[src/rtl/cache_mem_arbiter.sv]
// Shares one RAM port between icache and dcache fill/writeback traffic, with a grant-hold FSM and a watchdog.
// Optional round-robin between the two caches when CACHE_ARB_FAIR_EN is defined; strict dcache priority otherwise.
`timescale 1ns/1ps
module cache_mem_arbiter #(
  parameter int TIMEOUT = 255
) (
  input  logic        CLK,
  input  logic        nRST,
  input  logic        iREN,
  input  logic [31:0] iaddr,
  output logic [31:0] iload,
  output logic        iwait,
  input  logic        dREN,
  input  logic        dWEN,
  input  logic [31:0] daddr,
  input  logic [31:0] dstore,
  output logic [31:0] dload,
  output logic        dwait,
  output logic        ramREN,
  output logic        ramWEN,
  output logic [31:0] ramaddr,
  output logic [31:0] ramstore,
  input  logic [31:0] ramload,
  input  logic        ramready,
  output logic        bus_err
);

  typedef enum logic [1:0] {IDLE, IGNT, DGNT} state_t;

  localparam logic [15:0] TO_CNT = 16'(TIMEOUT);

  state_t      state, state_nxt;
  logic        op_wr, op_wr_nxt;
  logic [31:0] addr_nxt, store_nxt;
  logic [15:0] cnt, cnt_nxt;
  logic        bus_err_nxt;
  logic        d_req, pick_d, grant, timeout;

  assign d_req   = dREN | dWEN;
  assign grant   = (state != IDLE);
  // A ready arriving in the same cycle the count expires still counts as a completion.
  assign timeout = grant && !ramready && (cnt == TO_CNT);

`ifdef CACHE_ARB_FAIR_EN
  logic last_d, last_d_nxt;

  assign pick_d = d_req && (!iREN || !last_d);

  always_ff @(posedge CLK or negedge nRST) begin
    if (!nRST) last_d <= 1'b0;
    else       last_d <= last_d_nxt;
  end

  always_comb begin
    last_d_nxt = last_d;
    if (state == IDLE && (d_req || iREN)) last_d_nxt = pick_d;
  end
`else
  assign pick_d = d_req;
`endif

  always_ff @(posedge CLK or negedge nRST) begin
    if (!nRST) begin
      state    <= IDLE;
      op_wr    <= 1'b0;
      ramaddr  <= '0;
      ramstore <= '0;
      cnt      <= '0;
      bus_err  <= 1'b0;
    end else begin
      state    <= state_nxt;
      op_wr    <= op_wr_nxt;
      ramaddr  <= addr_nxt;
      ramstore <= store_nxt;
      cnt      <= cnt_nxt;
      bus_err  <= bus_err_nxt;
    end
  end

  always_comb begin
    state_nxt   = state;
    op_wr_nxt   = op_wr;
    addr_nxt    = ramaddr;
    store_nxt   = ramstore;
    cnt_nxt     = cnt;
    bus_err_nxt = bus_err;
    case (state)
      IDLE: begin
        if (d_req || iREN) begin
          cnt_nxt = '0;
          if (pick_d) begin
            state_nxt = DGNT;
            addr_nxt  = daddr;
            store_nxt = dstore;
            op_wr_nxt = dWEN;
          end else begin
            state_nxt = IGNT;
            addr_nxt  = iaddr;
            op_wr_nxt = 1'b0;
          end
        end
      end
      default: begin
        if (ramready || timeout) begin
          state_nxt = IDLE;
        end else begin
          cnt_nxt = cnt + 16'd1;
        end
        if (timeout) bus_err_nxt = 1'b1;
      end
    endcase
  end

  always_comb begin
    ramREN = (state == IGNT) || (state == DGNT && !op_wr);
    ramWEN = (state == DGNT) && op_wr;
    iwait  = 1'b1;
    dwait  = 1'b1;
    iload  = '0;
    dload  = '0;
    if (state == IGNT && (ramready || timeout)) begin
      iwait = 1'b0;
      if (ramready) iload = ramload;
    end
    if (state == DGNT && (ramready || timeout)) begin
      dwait = 1'b0;
      if (ramready) dload = ramload;
    end
  end

endmodule

[config.mk]
export PLATFORM = asap7
export DESIGN_NAME = cache_mem_arbiter
export DESIGN_NICKNAME = d
export VERILOG_FILES = /design/src/rtl/cache_mem_arbiter.sv
export SDC_FILE = /design/constraint.sdc
export NUM_CORES = 1
export LEC_CHECK = 0
export ABC_AREA = 0
export BUFFER_PORTS_ARGS = -buffer_cell BUFx2_ASAP7_75t_R
export CORE_MARGIN = 1.2
export CORE_UTILIZATION = 35
export CORNER = TC
export DETAILED_ROUTE_END_ITERATION = 10
export SYNTH_ARGS = -nofsm -noshare
export SYNTH_HDL_FRONTEND = slang
export SYNTH_SLANG_ARGS = --single-unit
[constraint.sdc]
# times in ps, capacitances in fF
create_clock -name CLK -period 890 [get_ports CLK]
set_input_delay 222.5 -clock CLK [delete_from_list [all_inputs] [get_ports CLK]]
set_output_delay 222.5 -clock CLK [all_outputs]
set_load 2 [all_outputs]
[asap7_excerpts/config.mk]
# Some lines of asap7/config.mk
# A value set with ?= is a default, which the design's own settings replace.
export DONT_USE_CELLS          = *x1p*_ASAP7* *xp*_ASAP7*
export DONT_USE_CELLS          += SDF* ICG*
export MIN_ROUTING_LAYER       ?= M2
export MIN_CLK_ROUTING_LAYER   ?= M4
export MAX_ROUTING_LAYER       ?= M7
[asap7_excerpts/tech.lef]
# Some lines of asap7/lef/asap7_tech_1x_201209.lef
LAYER M2
  TYPE ROUTING ;
  DIRECTION HORIZONTAL ;
  WIDTH 0.018 ;
  PITCH 0.045 0.036 ;
END M2
LAYER M3
  TYPE ROUTING ;
  DIRECTION VERTICAL ;
  PITCH 0.036 ;
  WIDTH 0.018 ;
END M3
LAYER M4
  TYPE ROUTING ;
  DIRECTION HORIZONTAL ;
  PITCH 0.048 ;
  WIDTH 0.024 ;
END M4
LAYER M5
  TYPE ROUTING ;
  DIRECTION VERTICAL ;
  PITCH 0.048 ;
  WIDTH 0.024 ;
END M5
LAYER M6
  TYPE ROUTING ;
  DIRECTION HORIZONTAL ;
  PITCH 0.064 ;
  WIDTH 0.032 ;
END M6
LAYER M7
  TYPE ROUTING ;
  DIRECTION VERTICAL ;
  PITCH 0.064 ;
  WIDTH 0.032 ;
  TYPE ROUTING ;
  DIRECTION VERTICAL ;
END M7
# Some lines of asap7/lef/asap7sc7p5t_28_R_1x_220121a.lef
SITE asap7sc7p5t
  CLASS CORE ;
  SIZE 0.054 BY 0.270 ;
END asap7sc7p5t
[asap7_excerpts/setRC.tcl]
# Some lines of asap7/setRC.tcl
# Resistance in kohm and capacitance in fF, per um of wire. Final timing uses extracted values instead.
set_layer_rc -layer M2 -resistance 4.62311E-02 -capacitance 1.84542E-01
set_layer_rc -layer M3 -resistance 3.63251E-02 -capacitance 1.53955E-01
set_layer_rc -layer M4 -resistance 2.03083E-02 -capacitance 1.89434E-01
set_layer_rc -layer M5 -resistance 1.93005E-02 -capacitance 1.71593E-01
set_layer_rc -layer M6 -resistance 1.18619E-02 -capacitance 1.76146E-01
set_layer_rc -layer M7 -resistance 1.25311E-02 -capacitance 1.47030E-01
set_wire_rc -signal -resistance 3.23151E-02 -capacitance 1.73323E-01
set_wire_rc -clock -resistance 5.13971E-02 -capacitance 1.44549E-01
[asap7_excerpts/cells.lib]
/* An excerpt, not the whole library; the values are those that the flow read. It holds, for a
   selection of cell families, the type with the most total area after synthesis. It also covers
   part of the worst setup path after layout. Delay tables are given for some arcs of that path, cut
   to the rows and columns near its slews and loads. Where several tables fit an arc's edges, the
   slowest sets its delay; tables that set no delay on this path are left out. All files have the
   units and conditions of the first. Everything else is left out. */
/* asap7/lib/NLDM/asap7sc7p5t_AO_RVT_TT_nldm_211120.lib.gz */
library (asap7sc7p5t_AO_RVT_TT_nldm_211120) {
  delay_model : table_lookup;
  capacitive_load_unit (1,ff);
  leakage_power_unit : "1pW";
  time_unit : "1ps";
  voltage_unit : "1V";
  nom_temperature : 25;
  nom_voltage : 0.7;
  operating_conditions (PVT_0P7V_25C) {
    process : 1;
    temperature : 25;
    voltage : 0.7;
  }
  cell (AO21x1_ASAP7_75t_R) {
    area : 0.08748;
    leakage_power () {
      value : 121.333;
    }
    pin (Y) {
      direction : output;
      function : "(A1 * A2) + (B)";
    }
    pin (A1) {
      direction : input;
      capacitance : 0.556025;
    }
    pin (A2) {
      direction : input;
      capacitance : 0.57002;
    }
    pin (B) {
      direction : input;
      capacitance : 0.570737;
    }
  }
}
/* asap7/lib/NLDM/asap7sc7p5t_INVBUF_RVT_TT_nldm_220122.lib.gz */
library (asap7sc7p5t_INVBUF_RVT_TT_nldm_211120) {
  lu_table_template (delay_template_7x7_x1) {
    variable_1 : input_net_transition;
    variable_2 : total_output_net_capacitance;
  }
  cell (BUFx2_ASAP7_75t_R) {
    area : 0.0729;
    pin (Y) {
      direction : output;
      function : "A";
      timing () {
        related_pin : "A";
        timing_sense : positive_unate;
        timing_type : combinational;
        cell_rise (delay_template_7x7_x1) {
          index_1 ("5, 10");
          index_2 ("1.44, 2.88, 5.76");
          values ( \
            "17.1391, 20.4947, 26.5415", \
            "18.9382, 22.2233, 28.3809" \
          );
        }
        cell_fall (delay_template_7x7_x1) {
          index_1 ("10, 20");
          index_2 ("1.44, 2.88");
          values ( \
            "20.1543, 23.2247", \
            "23.8343, 26.8191" \
          );
        }
      }
    }
    pin (A) {
      direction : input;
      capacitance : 0.534279;
    }
  }
  cell (BUFx3_ASAP7_75t_R) {
    area : 0.08748;
    pin (Y) {
      direction : output;
      function : "A";
      timing () {
        related_pin : "A";
        timing_sense : positive_unate;
        timing_type : combinational;
        cell_rise (delay_template_7x7_x1) {
          index_1 ("5, 10, 20");
          index_2 ("11.52, 23.04, 46.08");
          values ( \
            "29.8402, 45.2127, 75.7325", \
            "31.6066, 46.9681, 77.5072", \
            "34.7612, 50.1283, 80.6707" \
          );
        }
      }
    }
    pin (A) {
      direction : input;
      capacitance : 0.62959;
    }
  }
  cell (INVx1_ASAP7_75t_R) {
    area : 0.04374;
    leakage_power () {
      value : 51.1588;
    }
    pin (Y) {
      direction : output;
      function : "!A";
      timing () {
        related_pin : "A";
        timing_sense : negative_unate;
        timing_type : combinational;
        cell_fall (delay_template_7x7_x1) {
          index_1 ("40, 80, 160");
          index_2 ("0.72, 1.44");
          values ( \
            "13.269, 17.8226", \
            "17.3575, 23.7179", \
            "22.5185, 31.2389" \
          );
        }
      }
    }
    pin (A) {
      direction : input;
      capacitance : 0.619928;
    }
  }
}
/* asap7/lib/NLDM/asap7sc7p5t_OA_RVT_TT_nldm_211120.lib.gz */
library (asap7sc7p5t_OA_RVT_TT_nldm_211120) {
  lu_table_template (delay_template_7x7_x1) {
    variable_1 : input_net_transition;
    variable_2 : total_output_net_capacitance;
  }
  cell (OA31x2_ASAP7_75t_R) {
    area : 0.2187;
    pin (Y) {
      direction : output;
      function : "(A1 * B1) + (A2 * B1) + (A3 * B1)";
      timing () {
        related_pin : "B1";
        timing_sense : positive_unate;
        timing_type : combinational;
        when : "(A1 * !A2 * !A3)";
        cell_fall (delay_template_7x7_x1) {
          index_1 ("20, 40, 80");
          index_2 ("11.52, 23.04");
          values ( \
            "53.1991, 72.5896", \
            "60.4876, 79.8991", \
            "73.5494, 93.0383" \
          );
        }
      }
    }
    pin (A1) {
      direction : input;
      capacitance : 0.881756;
    }
    pin (A2) {
      direction : input;
      capacitance : 0.886317;
    }
    pin (A3) {
      direction : input;
      capacitance : 1.06364;
    }
    pin (B1) {
      direction : input;
      capacitance : 0.5018;
    }
  }
}
/* asap7/lib/NLDM/asap7sc7p5t_SEQ_RVT_TT_nldm_220123.lib */
library (asap7sc7p5t_SEQ_RVT_TT_nldm_220123) {
  cell (DFFASRHQNx1_ASAP7_75t_R) {
    area : 0.37908;
    leakage_power () {
      value : 288.555;
    }
    pin (QN) {
      direction : output;
      function : "IQN";
    }
    pin (CLK) {
      direction : input;
      capacitance : 0.462899;
    }
    pin (D) {
      direction : input;
      capacitance : 0.561679;
    }
    pin (RESETN) {
      direction : input;
      capacitance : 0.73979;
    }
    pin (SETN) {
      direction : input;
      capacitance : 1.07945;
    }
    ff (IQN,IQNN) {
      clear : "!SETN";
      clocked_on : "CLK";
      next_state : "!D";
      preset : "!RESETN";
    }
  }
}
/* asap7/lib/NLDM/asap7sc7p5t_SIMPLE_RVT_TT_nldm_211120.lib.gz */
library (asap7sc7p5t_SIMPLE_RVT_TT_nldm_211120) {
  lu_table_template (delay_template_7x7_x1) {
    variable_1 : input_net_transition;
    variable_2 : total_output_net_capacitance;
  }
  cell (AND3x1_ASAP7_75t_R) {
    area : 0.08748;
    leakage_power () {
      value : 100.76;
    }
    pin (Y) {
      direction : output;
      function : "(A * B * C)";
    }
    pin (A) {
      direction : input;
      capacitance : 0.589755;
    }
    pin (B) {
      direction : input;
      capacitance : 0.553015;
    }
    pin (C) {
      direction : input;
      capacitance : 0.55229;
    }
  }
  cell (NAND2x1_ASAP7_75t_R) {
    area : 0.08748;
    leakage_power () {
      value : 91.2355;
    }
    pin (Y) {
      direction : output;
      function : "(!A) + (!B)";
    }
    pin (A) {
      direction : input;
      capacitance : 0.990183;
    }
    pin (B) {
      direction : input;
      capacitance : 0.990331;
    }
  }
  cell (OR3x1_ASAP7_75t_R) {
    area : 0.08748;
    pin (Y) {
      direction : output;
      function : "(A) + (B) + (C)";
      timing () {
        related_pin : "C";
        timing_sense : positive_unate;
        timing_type : combinational;
        cell_fall (delay_template_7x7_x1) {
          index_1 ("20, 40, 80, 160");
          index_2 ("0.72, 1.44, 2.88");
          values ( \
            "31.1625, 34.7543, 40.6799", \
            "34.8504, 38.4776, 44.4442", \
            "40.131, 43.9123, 50.0861", \
            "47.9471, 51.9898, 58.5046" \
          );
        }
      }
    }
    pin (A) {
      direction : input;
      capacitance : 0.591509;
    }
    pin (B) {
      direction : input;
      capacitance : 0.553062;
    }
    pin (C) {
      direction : input;
      capacitance : 0.553348;
    }
  }
}
The excerpt's cells in the synthesized netlist

Cells by type:

| cell             | count | area of all instances (µm²) |
|---|---|---|
| DFFASRHQNx1      | 84    | 31.843 |
| AO21x1           | 71    | 6.211 |
| AND3x1           | 68    | 5.949 |
| INVx1            | 85    | 3.718 |
| NAND2x1          | 42    | 3.674 |
| BUFx2            | 40    | 2.916 |
| OR3x1            | 12    | 1.050 |
| OA31x2           | 2     | 0.437 |
| BUFx3            | 4     | 0.350 |
| other types (17) | 161   | 16.607 |
| total            | 569   | 72.754 |

Worst setup path after layout, arc by arc

Loads are pin plus wire capacitance. Wire resistance can move a delay away from a plain table lookup.

Kind: input to output
Input arrival: 222.5 ps

Arc by arc:

| cell   | arc     | edge in and out | input wire delay (ps) | input transition (ps) | fanout | load capacitance (fF) | cell delay (ps) |
|---|---|---|---|---|---|---|---|
| BUFx2  | A -> Y  | rise -> rise    | 0.0                   | 0.2                   | 2      | 1.42                  | 15.3 |
| BUFx3  | A -> Y  | rise -> rise    | 0.1                   | 10.6                  | 65     | 43.18                 | 63.8 |
| INVx1  | A -> Y  | rise -> fall    | 0.8                   | 146.0                 | 1      | 0.56                  | 19.8 |
| OA31x2 | B1 -> Y | fall -> fall    | 0.0                   | 25.9                  | 21     | 16.04                 | 60.5 |
| OR3x1  | C -> Y  | fall -> fall    | 4.9                   | 68.0                  | 1      | 0.66                  | 38.2 |
| BUFx2  | A -> Y  | fall -> fall    | 0.1                   | 12.4                  | 1      | 2.73                  | 23.6 |

Arrival: 450.1 ps
Data required time: 667.5 ps
Slack: 217.4 ps

==> summary.txt <==
Flow run
  • Max-cap viol count: 0

Logic synthesis
  • Post-synthesis adder-cell area fraction: 0%
  • Compound-cell area share of the yosys netlist: 20.2%
  • Simple-Gate Fraction of Synth Area: 25.7%
  • Syn avg cell area: 0.128 um^2
  • Largest family of logic cells by synthesized area: simple AND/OR/NAND/NOR gates
  • Cells after synthesis: between 500 and 600
  • Post-synth top area share: 43.8%
  • Xor/xnor share of the synthesized area: less than 1%
  • FF+latch count, synth: 84
  • Synth unique cells: 26
  • YS warnings: 1
  • Ranking of synthesized cells by area: DFFASRHQNx1 (44%), AO21x1 (8.5%), AND3x1 (8.2%)
  • Register area share after synthesis: a little over two fifths
  • Synth Cell Area: between 70 and 80 um^2
  • Synth area leader: DFFASRHQNx1

Power
  • Comb pwr share: a little under three fifths
  • Sw Share: roughly two fifths
  • Reg power frac: approximately a third
  • Power per cell area: 6270 nW/um^2
  • LEAKAGE: 68.7 nW
  • P_int: ~0.35 mW
  • Power Total: between 0.6 and 0.7 mW
  • Clock power share: between 10% and 20%
  • Switching power: 0.255 mW
  • Maximum vdd drop: 1.42 mV

STA
  • Fin crit share: around three quarters
  • WHS: around 56 ps
  • Worst-margin pin slew: about 260 ps
  • Hold Vio Cnt, Final: 0
  • Final Skew: between 3 and 4 ps
  • Finish-stage setup viols: 0
  • Fmax: between 1000 and 1500 MHz
  • Slew HR: 19.8%
  • Final slew viol count: 0
  • RSZ-0062 raised after global routing: no
  • Min Tclk post-route: just under 700 ps
  • TNS Setup: 0 ps

Layout
  • Share of layout cells above drive strength 1: between 40% and 50%
  • Area growth syn-to-layout: 33.8%
  • Most frequent cells in the layout: BUFx2 (267), INVx1 (85), DFFASRHQNx1 (84), TIEHIx1 (84), AO21x1 (71)
  • Commonest non-fill, non-tap cell in the layout: BUFx2
  • Antenna cells: 0
  • Final net count: between 1000 and 1500

Setup path
  • CP peak stage delay: around 64 ps
  • R2r setup slk: 486 ps
  • Arrival @ worst endpoint: around 450 ps
  • CP endpoint kind: output port
  • Most common cell on crit path: BUFx2
  • Worst-path fanout max: 65
  • Worst r2r path cells: 5
  • Worst-path cell chain: BUFx2 -> BUFx3 -> INVx1 -> OA31x2 -> OR3x1 -> BUFx2
  • Slowest CP cell: BUFx3
  • Req. time, crit path: ~670 ps
  • R2R Path End: cnt[1]
  • Startpoint Class: primary input
  • Worst r2r src: state[1]
  • Crit Path Category: in2out

Global routing
  • GR peak layer: M2
  • M4 Use GR: 5.25%
  • Pin count of the biggest net entering global routing: 66
  • First-pass GRT wire length: about 3000 um
  • Total grt overflow: 0
  • M2 usage: a little under a fifth
  • GR Util M3: about an eighth
  • GR Util All Layers: 8.27%
  • Vias in the first global route: roughly 5500

Clock tree
  • Clock Path Buffers: 2
  • Hold Buf Count CTS: 0
  • Total CTS buffers: 9
  • CTS root buffer: BUFx4
  • CTS tree: built
  • Clock-pin slew on the worst setup and hold paths: approximately 26 ps
  • Worst-Skew Late Latency: 65 ps
  • Post-cts sizing count: 0
  • CTS H-tree lvls: 3
  • Setup Buffers After CTS: 0
  • CTS sink count: 84

Die
  • Initial core utilization: 36.1%
  • FP Rows: 52
  • Die Wd: 16.8 um
  • Die Y: roughly 17 um
  • IO Pins: 267
  • CORE AREA: 202 um^2
  • Die area: 283 um^2

Detailed routing
  • WL final: 1950 um
  • Drt initial violations: 112
  • DRC: 0
  • Vias: around 6100
  • DRT antenna net count: 0
  • DR pass1 iterations: 4
  • Vias/cell: just over 6
  • Wire per inst: ~2.0 um

Min path
  • Hold path depth: 1
  • HP Start: bus_err
  • Min-delay worst type: reg2reg
  • Min-Delay Endpoint: bus_err

Status
  • Outcome: finished, final reports clean

Place
  • Number of I/O port buffers: 266
  • Placer's final routability congestion estimate: around 0.55
  • Final HPWL from detailed placement: 1540 um
## cell type report
| type | count | area (um^2) |
|---|---|---|
| Timing Repair Buffer | 270 | 19.7 |
| Tie cell | 84 | 3.67 |
| Fill cell | 1128 | 104 |
| Clock buffer | 10 | 0.991 |
| Tap cell | 104 | 3.03 |
| Clock inverter | 6 | 0.787 |
| Sequential cell | 84 | 31.8 |
| Multi-Input combinational cell | 353 | 33.6 |
| Inverter | 85 | 3.72 |
## flip-flops by register name, indices dropped and copies added, names as in the netlist
signal,cells
state,2
bus_err,1
ramstore,32
cnt,16
ramaddr,32
op_wr,1
## cell families (layout without fill, tap and decap cells)
logic type | count (synthesis) | after routing
AO/OA/AOI/OAI | 142 | 142
buffers and inverters | 131 | 371
XOR/XNOR | 1 | 1
flip-flops | 84 | 84
AND/OR/NAND/NOR | 210 | 210
other | 1 | 84
## critical path: cells and delay by family
kind / cells / cell delay (ps)
AOI/OAI and AO/OA: 1 / 61
buffers and inverters: 4 / 122
and+or+nand+nor: 1 / 38
## how the worst max path moves through the flow
stage              from  cells after the start     to
2_1_floorplan  ramready                      4  dwait
3_3_place_gp   ramready                      6  iwait
3_5_place_dp   ramready                      6  iwait
4_1_cts        ramready                      6  iwait
5_1_grt        ramready                      6  iwait
6_report       ramready                      6  iwait
## power groups by stage
stage | sequential, mW | combinational [mW] | clock, mW
2_1_floorplan | 0.206 | 0.254 | 0
3_3_place_gp | 0.212 | 0.338 | 0
3_5_place_dp | 0.212 | 0.339 | 0
4_1_cts | 0.209 | 0.339 | 0.0668
5_1_grt | 0.212 | 0.356 | 0.0702
6_report | 0.209 | 0.336 | 0.0656
## synth_stat cells
master and number:
NOR2x1 36, NAND2x1 42, AND2x2 39, OR2x6 1, AND3x1 68, BUFx3 4
OA21x2 34, OAI22x1 12, INVx1 85, BUFx2 40, OR3x1 12, OA31x2 2
OAI21x1 5, AO32x1 2, AO21x1 71, BUFx6f 2, AO31x2 1, OR4x1 2
DFFASRHQNx1 84, XNOR2x2 1, NOR3x1 1, OA211x2 13, OR5x1 5, OR2x2 4
TIEHIx1 1, OA22x2 2
## through the flow
step | area, um^2 | std cells | setup slack [ps] | utilization, %
floorplan | 76.4 | 652 | 304 | -
global placement | 95.6 | 980 | 212 | 47.4
detailed placement | 95.6 | 980 | 214 | 47.4
CTS | 97.4 | 996 | 214 | 48.3
global route | 97.4 | 996 | 202 | 48.3
finish | 97.4 | 996 | 217 | 48.3
## layer usage
layer	wire, um	part of all wire, %
M2	766	39
M3	747	38
M4	303	16
M5	133	6.8
M6	0	0
M7	0	0
(Power assumes the default switching activity.)
